$ cat src/rtl/fp_round_pack.sv
// fp_round_pack: final section of the FP multiplier.
// Normalises the raw mantissa product, rounds to nearest-even, resolves the special
// operand cases and packs the IEEE-754 result. Two pipeline stages with a
// valid/ready handshake; both stages can load and drain in the same cycle.
module fp_round_pack #(
  parameter int DW   = 16,
  parameter int EXP  = 5,
  parameter int MANT = 10
) (
  input  logic                clk,
  input  logic                rst_n,
  input  logic                in_valid,
  output logic                in_ready,
  input  logic                sign_in,
  input  logic [EXP+1:0]      exp_sum,
  input  logic [2*MANT+1:0]   mant_prod,
  input  logic [2:0]          spe_case_a,
  input  logic [2:0]          spe_case_b,
  output logic                out_valid,
  input  logic                out_ready,
  output logic [DW-1:0]       result,
  output logic [3:0]          flags
);

  localparam int PW = 2*MANT+2;          // product width
  localparam int EW = EXP+3;             // internal signed exponent width
  localparam int LW = $clog2(PW+1);      // leading-zero count width
  localparam int SW = $clog2(MANT+3);    // denormalising shift width
  localparam int XW = 3*MANT+3;          // normalised mantissa plus shift-out room
  localparam int GW = EW+MANT;           // {exponent, fraction} rounding adder width

  localparam logic [2:0] SPE_ZERO = 3'd2;
  localparam logic [2:0] SPE_INF  = 3'd3;
  localparam logic [2:0] SPE_NAN  = 3'd4;

  localparam logic [DW-1:0] QNAN = {1'b0, {EXP{1'b1}}, 1'b1, {(MANT-1){1'b0}}};

  localparam logic signed [EW-1:0] ZERO_E  = '0;
  localparam logic signed [EW-1:0] ONE_E   = EW'(1);
  localparam logic signed [EW-1:0] SAT_E   = EW'(-(MANT+1));
  localparam logic        [EW-1:0] EMAX    = EW'(2**EXP-1);

  // handshake
  logic s1_v;
  logic s1_load;
  logic s2_load;

  assign s2_load  = !out_valid || out_ready;
  assign s1_load  = !s1_v || s2_load;
  assign in_ready = s1_load;

  // ---------------- stage 1: normalise ----------------
  logic [LW-1:0]          lzc;
  logic                   lz_found;
  logic signed [EW-1:0]   exp_ext;
  logic signed [EW-1:0]   n_exp;
  logic [2*MANT:0]        n_mant;
  logic                   n_sticky;
  logic                   n_spec;
  logic [DW-1:0]          n_spec_res;
  logic [3:0]             n_spec_flags;

  // leading zeros counted from the integer bit position downwards
  always_comb begin
    lzc      = '0;
    lz_found = 1'b0;
    for (int unsigned i = 0; i <= 2*MANT; i++) begin
      if (!lz_found) begin
        if (mant_prod[2*MANT-i]) lz_found = 1'b1;
        else                     lzc      = lzc + LW'(1);
      end
    end
  end

  // bring the leading one to bit 2*MANT and adjust the exponent to match
  always_comb begin
    exp_ext  = {exp_sum[EXP+1], exp_sum};
    n_sticky = 1'b0;
    if (mant_prod[PW-1]) begin
      n_mant   = mant_prod[PW-1:1];
      n_sticky = mant_prod[0];
      n_exp    = exp_ext + ONE_E;
    end else begin
      n_mant   = mant_prod[2*MANT:0] << lzc;
      n_exp    = exp_ext - EW'(lzc);
    end
  end

  // special operand cases and exact-zero products bypass the arithmetic path
  always_comb begin
    n_spec       = 1'b0;
    n_spec_res   = '0;
    n_spec_flags = '0;
    if (spe_case_a == SPE_NAN || spe_case_b == SPE_NAN) begin
      n_spec     = 1'b1;
      n_spec_res = QNAN;
    end else if ((spe_case_a == SPE_INF && spe_case_b == SPE_ZERO) ||
                 (spe_case_a == SPE_ZERO && spe_case_b == SPE_INF)) begin
      n_spec       = 1'b1;
      n_spec_res   = QNAN;
      n_spec_flags = 4'b1000;
    end else if (spe_case_a == SPE_INF || spe_case_b == SPE_INF) begin
      n_spec     = 1'b1;
      n_spec_res = {sign_in, {EXP{1'b1}}, {MANT{1'b0}}};
    end else if (spe_case_a == SPE_ZERO || spe_case_b == SPE_ZERO || mant_prod == '0) begin
      n_spec     = 1'b1;
      n_spec_res = {sign_in, {(DW-1){1'b0}}};
    end
  end

  logic                 s1_sign;
  logic signed [EW-1:0] s1_exp;
  logic [2*MANT:0]      s1_mant;
  logic                 s1_sticky;
  logic                 s1_spec;
  logic [DW-1:0]        s1_spec_res;
  logic [3:0]           s1_spec_flags;

  // stage 1 register: accepts a new beat whenever stage 2 can take the current one
  always_ff @(posedge clk or negedge rst_n) begin
    if (!rst_n) begin
      s1_v          <= 1'b0;
      s1_sign       <= 1'b0;
      s1_exp        <= '0;
      s1_mant       <= '0;
      s1_sticky     <= 1'b0;
      s1_spec       <= 1'b0;
      s1_spec_res   <= '0;
      s1_spec_flags <= '0;
    end else if (s1_load) begin
      s1_v <= in_valid;
      if (in_valid) begin
        s1_sign       <= sign_in;
        s1_exp        <= n_exp;
        s1_mant       <= n_mant;
        s1_sticky     <= n_sticky;
        s1_spec       <= n_spec;
        s1_spec_res   <= n_spec_res;
        s1_spec_flags <= n_spec_flags;
      end
    end
  end

  // ---------------- stage 2: round and pack ----------------
  logic              tiny;
  logic [SW-1:0]     shamt;
  logic [XW-1:0]     ext;
  logic [2*MANT:0]   mant_sh;
  logic              lost;
  logic              guard;
  logic              rnd;
  logic              stk;
  logic              inexact;
  logic              inc;
  logic [EW-1:0]     base;
  logic [GW-1:0]     sum;
  logic [EW-1:0]     fexp;
  logic [DW-1:0]     r_res;
  logic [3:0]        r_flags;

  // Denormalise tiny results, then add the rounding increment to the packed
  // {exponent-1, 1.fraction} so that a fraction carry ripples into the exponent.
  always_comb begin
    tiny  = (s1_exp <= ZERO_E);
    shamt = '0;
    if (tiny) begin
      if (s1_exp <= SAT_E) shamt = SW'(MANT+2);
      else                 shamt = SW'(ONE_E - s1_exp);
    end
    ext     = {s1_mant, {(MANT+2){1'b0}}} >> shamt;
    mant_sh = ext[XW-1:MANT+2];
    lost    = |ext[MANT+1:0];
    guard   = mant_sh[MANT-1];
    rnd     = mant_sh[MANT-2];
    stk     = (|mant_sh[MANT-3:0]) | lost | s1_sticky;
    inexact = guard | rnd | stk;
    inc     = guard & (rnd | stk | mant_sh[MANT]);
    base    = tiny ? '0 : EW'(s1_exp - ONE_E);
    sum     = {base, {MANT{1'b0}}} + GW'(mant_sh[2*MANT:MANT]) + GW'(inc);
    fexp    = sum[GW-1:MANT];
    if (s1_spec) begin
      r_res   = s1_spec_res;
      r_flags = s1_spec_flags;
    end else if (fexp >= EMAX) begin
      r_res   = {s1_sign, {EXP{1'b1}}, {MANT{1'b0}}};
      r_flags = 4'b0101;
    end else begin
      r_res   = {s1_sign, sum[EXP+MANT-1:0]};
      r_flags = {1'b0, 1'b0, tiny & inexact, inexact};
    end
  end

  // output register: holds the result while the consumer stalls
  always_ff @(posedge clk or negedge rst_n) begin
    if (!rst_n) begin
      out_valid <= 1'b0;
      result    <= '0;
      flags     <= '0;
    end else if (s2_load) begin
      out_valid <= s1_v;
      if (s1_v) begin
        result <= r_res;
        flags  <= r_flags;
      end
    end
  end

endmodule

$ cat config.mk
export PLATFORM = ihp-sg13g2
export DESIGN_NAME = fp_round_pack
export DESIGN_NICKNAME = d
export VERILOG_FILES = /design/src/rtl/fp_round_pack.sv
export SDC_FILE = /design/constraint.sdc
export NUM_CORES = 1
export LEC_CHECK = 0
export CAP_MARGIN = 20
export CORE_ASPECT_RATIO = 0.75
export CORE_MARGIN = 20
export CORE_UTILIZATION = 65
export DETAILED_ROUTE_END_ITERATION = 10
export DONT_BUFFER_PORTS = 1
export GPL_ROUTABILITY_DRIVEN = 0
export GPL_TIMING_DRIVEN = 0
export PLACE_DENSITY = 0.86
export SLEW_MARGIN = 20
export SYNTH_ARGS = -nofsm -noshare
export SYNTH_HDL_FRONTEND = slang
export SYNTH_SLANG_ARGS = --single-unit
$ cat constraint.sdc
create_clock -name clk -period 3.7 [get_ports clk]
set_input_delay 0.74 -clock clk [delete_from_list [all_inputs] [get_ports clk]]
set_output_delay 0.74 -clock clk [all_outputs]
set_load 0.1 [all_outputs]
After elaboration in Yosys (flattened, before gate mapping)
Cells that the tools add are included.

word-level totals
  flip-flop bits (word level) = 74
  input port bits = 40
  output and inout bits = 22
  word-level logic and storage cells = 172

operators by class
  add/sub/neg operators = 26
  order comparisons = 3
  eq/ne operators = 6
  shifts and indexed selects = 2
  muxes and demuxes = 100
  bitwise logic cells = 8
  reduce and logical (&&, ||, !) cells = 16

operators by type and width
  operator               number
  $mux W5                40
  $add A5 B1 Y5 const B  20
  $mux W16               5
  $mux W1                45
  $shr A33 B4 Y33        1
  $logic_not A22 Y1      1
  $mux W21               1
  $shl A21 B5 Y21        1
  $mux W4                5
  $add A18 B1 Y18        1
  $add A18 B11 Y18       1
  $mux W8                2
  $mux W15               1
  $eq A3 B2 Y1 const B   4
  $reduce_or A12 Y1      1
  $add A7 B2 Y8 const B  1
  $ge A8 B5 Y1 const B   1
  $le A8 B1 Y1 const B   1
  $le A8 B5 Y1 const B   1
  $reduce_or A8 Y1       1
  $sub A7 B6 Y8          1
  $sub A8 B2 Y8 const B  1
  $logic_or A1 B1 Y1     7
  $eq A3 B3 Y1 const B   2
  other kinds (7)        16

Depth between registers and ports, before layout
Gate-level depths: netlist of the first run.

  depth in word-level cells = 63
  mapped depth = 20
  mapped depth without buffers = 13

Least setup slack after synthesis of the first run
Ideal clock, no wire load.

  kind = input to register
  start point = input port mant_prod[18]
  end point = register s1_exp[7]
  library setup time = 138 ps
  arrival = 2973 ps
  required time = 3562 ps
  slack = 589 ps
  stages = 19
  buffers on the path = 6
  cell sequence = buf_4 -> or4_1 -> nor2_2 -> a21o_1 -> buf_4 -> a22oi_1 -> buf_4 -> or4_1 -> a22oi_1 -> buf_1 -> mux2_1 -> a221oi_1 -> a21o_1 -> buf_2 -> nand4_1 -> and3_1 -> buf_2 -> or2_1 -> a221oi_1

on the way
  word-level cells in the longest chain between the ends = 58
  elaborated cells on any way between the ends = 77
  classes of those cells = add/sub (19); mux (58)

RTL lines
  item                  line  text
  from (decl)           16    input logic [2*MANT+1:0] mant_prod,
  $mux W5               69    if (mant_prod[2*MANT-i]) lz_found = 1'b1;
  $mux W5               68    if (!lz_found) begin
  $add A5 B1 Y5         70    else lzc = lzc + LW'(1);
  $mux W5               69
  $mux W5               68
  $add A5 B1 Y5         70
  $mux W5               69
  $mux W5               68
  (+42 left out)        -
  $add A5 B1 Y5         70
  $mux W5               69
  $mux W5               68
  $add A5 B1 Y5         70
  $mux W5               69
  $mux W5 (*)           68
  $sub A7 B6 Y8 (*)     85    n_exp = exp_ext - EW'(lzc);
  $mux W8 (*)           79    if (mant_prod[PW-1]) begin
  to (signal assigned)  134   s1_exp <= n_exp;
  to (decl)             112   logic signed [EW-1:0] s1_exp;

Mark *: on every way between the ends. The rest lies on a longest branch, timed or not.
A chain may end at the register's enable or synchronous reset.

Final worst setup path of the first run
  start point = input port mant_prod[10]
  end point = register s1_exp[7]

on the way
  word-level cells in the longest chain between the ends = 34
  elaborated cells on any way between the ends = 45
  classes of those cells = add/sub (11); mux (34)

RTL lines
  item               line
  $mux W5            69
  $mux W5            68
  $add A5 B1 Y5      70
  $mux W5            69
  $mux W5            68
  $add A5 B1 Y5      70
  $mux W5            69
  $mux W5            68
  (+18 left out)     -
  $add A5 B1 Y5      70
  $mux W5            69
  $mux W5            68
  $add A5 B1 Y5      70
  $mux W5            69
  $mux W5 (*)        68
  $sub A7 B6 Y8 (*)  85
  $mux W8 (*)        79

Marked as above.

==> results of run 1 <==
-- state kept, by name, indices dropped and copies added (netlist names) --
signal         cells
flags              4
out_valid          1
result            16
s1_exp             8
s1_mant           21
s1_sign            1
s1_spec            1
s1_spec_flags      1
s1_spec_res        3
s1_sticky          1
s1_v               1
-- cells by family (layout without fill, tap and decap cells) --
| kind of cell | after synthesis | count (layout) | share of synthesized area |
|---|---|---|---|
| mux | 51 | 51 | 0.1019 |
| flops | 58 | 58 | 0.2770 |
| xor+xnor | 22 | 22 | 0.03113 |
| buf+inv | 120 | 177 | 0.08986 |
| simple gates | 322 | 322 | 0.2703 |
| compound gates | 231 | 231 | 0.2299 |
-- path summary, 6_finish.rpt --
kind                            slack [ps]     startpoint         end  cells past startpoint
worst min-delay path                   280     s1_mant[7]  s1_mant[7]                      2
worst max-delay path                   250  mant_prod[10]   s1_exp[7]                     17
worst min register to register         280     s1_mant[7]  s1_mant[7]                      2
min in group asynchronous              550          rst_n   result[6]                      0
max in group asynchronous             3100          rst_n  s1_mant[1]                      0
worst max register to register         290      s1_exp[2]   result[5]                     20
-- layout make-up --
class                           instances  area [um^2]  share of cell area
Buffer                                 77        687.7             0.06092
Sequential cell                        58         2841              0.2517
Timing Repair Buffer                   34        246.8             0.02186
Clock inverter                          6        32.66            0.002893
Inverter                               43        234.1             0.02074
Clock buffer                           17        749.3             0.06639
Multi-Input combinational cell        626         6496              0.5755
-- report_power, final --
group          total [W]  internal [W]  switching (W)
Combinational   0.000637      0.000247       0.000390
Sequential       0.00123      0.000994       0.000233
Clock           0.000900      0.000651       0.000249
-- worst min-delay path, delay by kind of cell (launching register included) --
kind / cells / cell delay [ps]
flops: 1 / 180
simple gates: 1 / 40
compound gates: 1 / 40
-- routing by layer --
metal,vias to the layer above,wire [um]
Metal1,2982,-
Metal4,67,1965
Metal3,471,12330
Metal5,-,718
Metal2,2926,11390
-- synthesized netlist by cell type --
| master | count |
|---|---|
| nand4_1 | 13 |
| nor2_2 | 1 |
| nand2_1 | 93 |
| a21oi_2 | 1 |
| and2_1 | 23 |
| xnor2_1 | 20 |
| nor4_1 | 11 |
| a21oi_1 | 70 |
| buf_2 | 17 |
| buf_1 | 49 |
| and3_1 | 3 |
| mux2_1 | 45 |
| and4_1 | 1 |
| nand2b_1 | 18 |
| mux4_1 | 6 |
| nor3_2 | 3 |
| a22oi_1 | 22 |
| xor2_1 | 2 |
| or3_2 | 1 |
| buf_4 | 9 |
| nand3b_1 | 2 |
| or4_1 | 2 |
| or3_1 | 2 |
| nand2_2 | 1 |
| buf_8 | 2 |
| nor2b_1 | 10 |
| nor3_1 | 21 |
| nand3_1 | 27 |
| or2_1 | 13 |
| a21o_1 | 21 |
| a221oi_1 | 26 |
| nor2_1 | 74 |
| o21ai_1 | 91 |
| nor4_2 | 3 |
| dfrbpq_1 | 58 |
| inv_1 | 43 |
-- through the flow --
step                hold slack, ps  area, um^2
finish                       283.9       11290
global route                 299.8       11290
CTS                          284.5       11290
detailed placement           277.0       10510
global placement             274.1       10260
floorplan                    262.3       10260
==> flow_summary_export.csv, run 1 <==
group,metric,value,unit
run_status,outcome,"finished, violations left",
run_status,violations,"max-fanout violations",
global_routing,grt_max_degree,59,
power_and_ir_drop,peakVddDrop,0.004466,V
yosys,synth.area.top_cells,"dfrbpq_1 28%, o21ai_1 8.0%, mux2_1 8.0%",
yosys,syn-cell-area,10260,um^2
clock_network,cts.repair.resized,0,
critical_path,crit_path_frequent_cell,"buf_2",
clock_network,clk_latency,300,ps
sta,setup_viol,0,
critical_path,slowest_stage,"nor4_2",
critical_path,critPathMaxStageDelay,420,ps
global_routing,grt_pass1_vias,6197,
sta,drv_slew,0,
final_layout,fin_nets,897,
yosys,postSynthCellCount,804,
sta,setup_ws,251.9,ps
floorplan,start_util,0.6709,
floorplan,rows,28,
detailed_routing,drcViolationCount,0,
detailed_routing,route.detailed.wl_per_inst,30.66,um
sta,hold_viol,0,
floorplan,core,15290,um^2
sta,maxSlewHeadroom,0.8114,
global_routing,antenna_found_initial,0,
clock_network,tritoncts,"done",
yosys,synth_top_cell_by_area,"dfrbpq_1",
clock_network,cts_buffer_depth,2,
detailed_routing,drt_wl_total,26.40,mm
critical_path,critical_path.n_buffers_inverters,6,
final_layout,postLayoutCoreUtil,0.7381,
placement,hpwl,20.72,mm
critical_path,cp_cell_sequence,"buf_2 > buf_1 > inv_1 > a221oi_1 > xnor2_1 > nor4_2 > a22oi_1 > buf_2 > nor4_2 > or3_2 > a21o_1 > buf_2 > nand4_1 > and3_1 > buf_2 > or2_1 > a221oi_1",
critical_path,cp.required,3850,ps
global_routing,grt_util_metal4,0.004661,
final_layout,drive_gt1_frac,0.06388,
floorplan,ios,62,
final_layout,syn_to_final_growth,10.03,%
sta,rsz0062_at_grt,"no",
critical_path,crit_type,"primary input to register",
global_routing,grt_pass1_wl,41.13,mm
clock_network,cts_setup_buffers,0,
clock_network,h-tree-depth,4,
floorplan,tap_cells,0,
yosys,avgSynthCellArea,12.76,um^2
final_layout,finalNonFillerCells,861,
global_routing,use_metal3,0.2234,
final_layout,antennaDiodeCount,0,
sta,skew,7.660,ps
sta,period_share,0.9319,
sta,fin_crit,3448,ps
power_and_ir_drop,total_power,0.002764,W
placement,post-place-cells,838,
final_layout,fillCellCount,699,
worst_hold_path,min_path_type,"register to register",
sta,max_freq,290.0,MHz
clock_network,cts.sinks,58,
sta,tightest_slew,473.0,ps
detailed_routing,vias_per_cell,7.487,
power_and_ir_drop,power.density,244.9,nW/um^2
clock_network,clockRootBuffer,"buf_8",
global_routing,metal2_usage,0.2972,
sta,setup_tns,0,ps
placement,io_buffers,0,
critical_path,cp-start-kind,"primary input",
critical_path,crit_family,"simple AND/OR/NAND/NOR gates",
final_layout,final_cell_mix,"93 x nand2_1, 91 x o21ai_1, 83 x buf_1",
yosys,synth.distinct_cells,36,
detailed_routing,ant_nets,0,
detailed_routing,drtIter0Drc,619,
yosys,syn_nets,844,
yosys,synth-seq-cells,58,
final_layout,final_common_cell,"nand2_1",
sta,drv_fanout,1,
critical_path,crit_path_max_fanout,8,
power_and_ir_drop,p_leak,327.1,nW
detailed_routing,drt_pass1_iterations,4,
clock_network,hold_buffers,0,
clock_network,cts_buffers,17,
detailed_routing,vias,6446,
flow_run,max_cap_violations,0,
yosys,yosysTopAreaCellShare,0.2770,
yosys,ys_seq_area_frac,0.2770,
yosys,yosysWarnings,1,
global_routing,grt_busiest_layer,"Metal2",
placement,post-place-ws,48.89,ps
critical_path,end_kind,"register",
critical_path,crit_arrival,3600,ps
floorplan,die_w,185.1,um
clock_network,clkTransAtPathRegs,30,ps
floorplan,die-area,27540,um^2
global_routing,grt_overflow_total,0,
floorplan,die_h,148.8,um
global_routing,grtUsageTotal,0.1305,
(Power assumes the default switching activity.)
==> run 2, diff against run 1 <==
CELL_PAD_IN_SITES_DETAIL_PLACEMENT = 0   (was default)
CELL_PAD_IN_SITES_GLOBAL_PLACEMENT = 1   (was default)
CORE_UTILIZATION = 50   (was 65)
PLACE_DENSITY = 0.87   (was 0.86)
==> run 2 against run 1 <==
  * Largest power group unchanged
  * Via count down 5.5%
  * Routed wire length down 1.6%
  * Clock skew about the same
  * Maximum frequency up 2.0%
  * Worst setup slack better by 68 ps
  * Non-clock buffer count unchanged
  * Power down 0.69%
  * Count of clock-buffer cells in the layout unchanged
  * Cell area unchanged
  * Sequential cell count unchanged
  * The run still ends with max-fanout violations unresolved
==> flow_summary_export.csv, run 2 (synthesis gave the netlist of run 1 again) <==
group,metric,value,unit
run_status,outcome,"finished, violations left",
run_status,violations,"max-fanout violations",
sta,setup_ws,319.9,ps
critical_path,slowest_stage,"a221oi_1",
power_and_ir_drop,peakVddDrop,0.003267,V
floorplan,die_w,205.4,um
clock_network,cts_setup_buffers,0,
flow_run,max_cap_violations,0,
sta,fin_crit,3380,ps
final_layout,top_register,"s1_mant",
detailed_routing,drcViolationCount,0,
sta,period_share,0.9136,
global_routing,grt_pass1_vias,6091,
placement,hpwl,21.18,mm
floorplan,tap_cells,0,
power_and_ir_drop,p_leak,599.6,nW
sta,setup_viol,0,
final_layout,antennaDiodeCount,0,
sta,setup_tns,0,ps
sta,drv_slew,0,
sta,hold_viol,0,
clock_network,h-tree-depth,4,
critical_path,crit_arrival,3540,ps
detailed_routing,vias,6093,
floorplan,die_h,164.1,um
global_routing,antenna_found_initial,0,
worst_hold_path,min_path_type,"register to register",
final_layout,largest_reg_flops,21,
clock_network,hold_buffers,0,
placement,place_area,10510,um^2
final_layout,fillCellCount,1166,
detailed_routing,drt_wl_total,25.99,mm
final_layout,final_common_cell,"nand2_1",
floorplan,core,19970,um^2
global_routing,grt_pass1_wl,40.33,mm
detailed_routing,ant_nets,0,
global_routing,grt_overflow_total,0,
critical_path,critPathMaxStageDelay,300,ps
detailed_routing,drtIter0Drc,461,
sta,max_freq,295.8,MHz
final_layout,largestRegisters,"s1_mant: 21 flops, result: 16 flops, s1_exp: 8 flops",
final_layout,final_cell_mix,"93 x nand2_1, 91 x o21ai_1, 83 x buf_1",
final_layout,fin_nets,897,
sta,tightest_slew,482.2,ps
sta,maxSlewHeadroom,0.8077,
final_layout,syn_to_final_growth,10.03,%
detailed_routing,route.detailed.wl_per_inst,30.18,um
global_routing,grt_max_degree,59,
critical_path,cp.required,3860,ps
critical_path,crit_path_frequent_cell,"buf_2",
clock_network,cts_buffers,17,
critical_path,reg2reg_slack,340,ps
clock_network,clockRootBuffer,"buf_8",
clock_network,tritoncts,"done",
global_routing,grtUsageTotal,0.1045,
floorplan,die-area,33700,um^2
detailed_routing,drt_pass1_iterations,5,
clock_network,cts_buffer_depth,2,
detailed_routing,vias_per_cell,7.077,
final_layout,drive_gt1_frac,0.06388,
critical_path,end_kind,"register",
sta,holdWs,283.4,ps
clock_network,clkTransAtPathRegs,30,ps
floorplan,ios,62,
critical_path,crit_type,"primary input to register",
floorplan,rows,32,
floorplan,start_util,0.5136,
critical_path,cp_cell_sequence,"buf_2 > buf_1 > inv_1 > a221oi_1 > xnor2_1 > or4_1 > a22oi_1 > buf_1 > buf_2 > buf_1 > a221oi_1 > a21o_1 > buf_2 > nand4_1 > and3_1 > buf_2 > or2_1 > a221oi_1",
placement,post-place-ws,83.15,ps
final_layout,postLayoutCoreUtil,0.5651,
clock_network,cts.sinks,58,
final_layout,final_area,11290,um^2
clock_network,clk_latency,300,ps
sta,rsz0062_at_grt,"no",
detailed_routing,metal3WireLength,13.09,mm
power_and_ir_drop,power.density,243.2,nW/um^2
critical_path,critical_path.n_buffers_inverters,8,
detailed_routing,dr_wl_metal4,1.186,mm
critical_path,crit_path_max_fanout,8,
clock_network,cts.repair.resized,0,
critical_path,cp-start-kind,"primary input",
critical_path,crit_family,"buffers and inverters",
detailed_routing,wl_metal2,11.10,mm
sta,drv_fanout,1,
sta,skew,7.191,ps
placement,io_buffers,0,
[run 2: final timing paths]
path | startpoint | end | depth (start not counted)
min in group asynchronous | rst_n | result[8] | 0
worst max register to register | s1_exp[2] | result[0] | 20
worst min register to register | s1_mant[6] | s1_mant[6] | 2
worst max-delay path | mant_prod[10] | s1_exp[7] | 18
max in group asynchronous | rst_n | s1_exp[2] | 0
worst min-delay path | s1_mant[6] | s1_mant[6] | 2
[run 2: metal layers]
metal | share of wire | global-route usage
Metal2 | 0.43 | 0.2234
Metal3 | 0.50 | 0.1896
Metal4 | 0.046 | 0.001364
Metal5 | 0.023 | 0.006224
[run 2: report_power, final]
| group | total, W | switching (W) | internal, W |
|---|---|---|---|
| logic | 0.000625 | 0.000377 | 0.000247 |
| registers | 0.00123 | 0.000232 | 0.000994 |
| clock network | 0.000894 | 0.000243 | 0.000650 |
| total | 0.00274 | 0.000852 | 0.00189 |
[run 2: stage by stage]
step / instances / total power (W)
2_1_floorplan: 804 / 0.001676
3_3_place_gp: 804 / 0.001800
3_5_place_dp: 838 / 0.001840
4_1_cts: 861 / 0.002741
5_1_grt: 861 / 0.002844
6_report: 861 / 0.002745
[run 2: worst reg2reg max path, stage by stage, from the launching register on]
cell and delay, ps:
dfrbpq_1 170, buf_2 90, buf_1 140, a21oi_1 160, nor3_2 110, o21ai_1 180
buf_4 160, buf_1 220, mux2_1 240, a221oi_1 200, a221oi_1 150, a221oi_1 120
buf_2 130, nand3_1 190, xnor2_1 180, o21ai_1 140, a21oi_2 170, nand2_2 90
buf_8 100, buf_1 140, o21ai_1 140
[run 2: area by class of cell]
type                            instances  area (um^2)  area share
Buffer                                 77        687.7     0.06092
Clock buffer                           17        749.3     0.06639
Clock inverter                          6        32.66    0.002893
Inverter                               43        234.1     0.02074
Multi-Input combinational cell        626         6496      0.5755
Sequential cell                        58         2841      0.2517
Timing Repair Buffer                   34        246.8     0.02186
==> run 3, diff against run 2 <==
PLACE_DENSITY = 0.83   (was 0.87)
SLEW_MARGIN = default   (was 20)
==> run 3 against run 2 <==
  * Clock skew decreased by 4.5 ps
  * Count of clock-buffer cells in the layout unchanged
  * Sequential share of layout area unchanged
  * Critical path type unchanged
  * The run still ends with max-fanout violations unresolved
==> flow_summary_export.csv, run 3 (synthesis gave the netlist of run 1 again) <==
group,metric,value,unit
final_layout,fin_nets,897,
floorplan,die_h,164.1,um
sta,hold_viol,0,
floorplan,start_util,0.5136,
global_routing,antenna_found_initial,0,
floorplan,core,19970,um^2
detailed_routing,drtIter0Drc,385,
critical_path,critical_path.n_buffers_inverters,8,
power_and_ir_drop,peakVddDrop,0.007154,V
worst_hold_path,min_path_type,"register to register",
sta,rsz0062_at_grt,"no",
clock_network,clkTransAtPathRegs,30,ps
placement,io_buffers,0,
clock_network,tritoncts,"done",
global_routing,grt_max_degree,59,
clock_network,cts.sinks,58,
detailed_routing,drcViolationCount,0,
power_and_ir_drop,power.density,243.0,nW/um^2
critical_path,cp_cell_sequence,"buf_2 > buf_1 > inv_1 > a221oi_1 > xnor2_1 > or4_1 > a22oi_1 > buf_1 > buf_2 > buf_1 > a221oi_1 > a21o_1 > buf_2 > nand4_1 > and3_1 > buf_2 > or2_1 > a221oi_1",
floorplan,tap_cells,0,
critical_path,crit_path_frequent_cell,"buf_2",
sta,setup_tns,0,ps
clock_network,cts_buffers,17,
detailed_routing,route.detailed.wl_per_inst,30.35,um
floorplan,die_w,205.4,um
sta,drv_fanout,1,
critical_path,crit_family,"buffers and inverters",
sta,skew,2.670,ps
critical_path,cp.required,3850,ps
critical_path,crit_arrival,3640,ps
final_layout,largest_reg_flops,21,
sta,maxSlewHeadroom,0.8048,
detailed_routing,vias_per_cell,7.064,
critical_path,crit_path_max_fanout,8,
clock_network,cts_buffer_depth,2,
sta,fin_crit,3492,ps
run_status,violations,"max-fanout violations",
floorplan,die-area,33700,um^2
clock_network,clockRootBuffer,"buf_8",
clock_network,h-tree-depth,4,
floorplan,rows,32,
run_status,outcome,"finished, violations left",
critical_path,crit_type,"primary input to register",
sta,drv_slew,0,
detailed_routing,ant_nets,0,
critical_path,slowest_stage,"a221oi_1",
sta,tightest_slew,489.6,ps
sta,max_freq,286.4,MHz
final_layout,drive_gt1_frac,0.06388,
detailed_routing,vias,6082,
final_layout,final_common_cell,"nand2_1",
final_layout,syn_to_final_growth,10.03,%
final_layout,top_register,"s1_mant",
clock_network,cts_setup_buffers,0,
power_and_ir_drop,total_power,0.002742,W
clock_network,clk_latency,290,ps
final_layout,largestRegisters,"s1_mant: 21 flops, result: 16 flops, s1_exp: 8 flops",
critical_path,cp-start-kind,"primary input",
floorplan,ios,62,
global_routing,grtUsageTotal,0.1072,
clock_network,cts.repair.resized,0,
global_routing,grt_pass1_vias,6236,
critical_path,end_kind,"register",
global_routing,grt_pass1_wl,41.19,mm
detailed_routing,drt_wl_total,26.13,mm
placement,hpwl,21.25,mm
final_layout,final_cell_mix,"93 x nand2_1, 91 x o21ai_1, 83 x buf_1",
sta,holdWs,285.9,ps
sta,period_share,0.9438,
flow_run,max_cap_violations,0,
global_routing,grt_overflow_total,0,
final_layout,antennaDiodeCount,0,
critical_path,critPathMaxStageDelay,320,ps
power_and_ir_drop,p_leak,605.6,nW
clock_network,hold_buffers,0,
detailed_routing,drt_pass1_iterations,4,
sta,setup_viol,0,
-- run 3: cell counts in the layout (fill, tap and decap cells not counted) --
Identical to the previous run, type by type.
-- run 3: report_power, final --
part | switching, W | total (W) | internal [W]
clock | 0.000242 | 0.000893 | 0.000650
combinational | 0.000376 | 0.000624 | 0.000247
sequential | 0.000232 | 0.00123 | 0.000994
-- run 3: worst paths after layout --
kind	depth (start not counted)	slack, ps	from	end
worst max-delay path	18	210	mant_prod[10]	s1_exp[7]
worst min-delay path	2	290	s1_mant[5]	s1_mant[5]
worst max register to register	20	350	s1_exp[2]	result[6]
worst min register to register	2	290	s1_mant[5]	s1_mant[5]
max in group asynchronous	0	3100	rst_n	s1_mant[0]
min in group asynchronous	0	550	rst_n	result[6]
-- run 3: metal layers --
layer / wire length (um) / global-route usage / part of all wire / up-vias
Metal1: - / - / - / 2981
Metal2: 11170 / 0.2227 / 0.43 / 2877
Metal3: 13720 / 0.2004 / 0.53 / 197
Metal4: 738 / 0.0006819 / 0.028 / 27
Metal5: 500 / 0.005809 / 0.019 / -
-- run 3: area by class of cell --
type	count	area, um^2
sequential	58	2841
clock buffer	17	749.3
multi-input combinational	626	6496
clock inverter	6	32.66
inverter	43	234.1
fill	1129	8686
buffer	77	687.7
timing repair buffer	34	246.8
-- run 3: worst min-delay path, cell delays in order, from the launching register on --
cell and delay (ps):
dfrbpq_1 170, nand2_1 40, o21ai_1 40
-- run 3: stage by stage --
step,cells,cell area (um^2),setup slack [ps],utilization
global placement,804,10260,175.3,0.5136
floorplan,804,10260,588.7,-
finish,861,11290,207.8,0.5651
detailed placement,838,10510,41.46,0.5260
CTS,861,11290,334.5,0.5651
global route,861,11290,84.40,0.5651
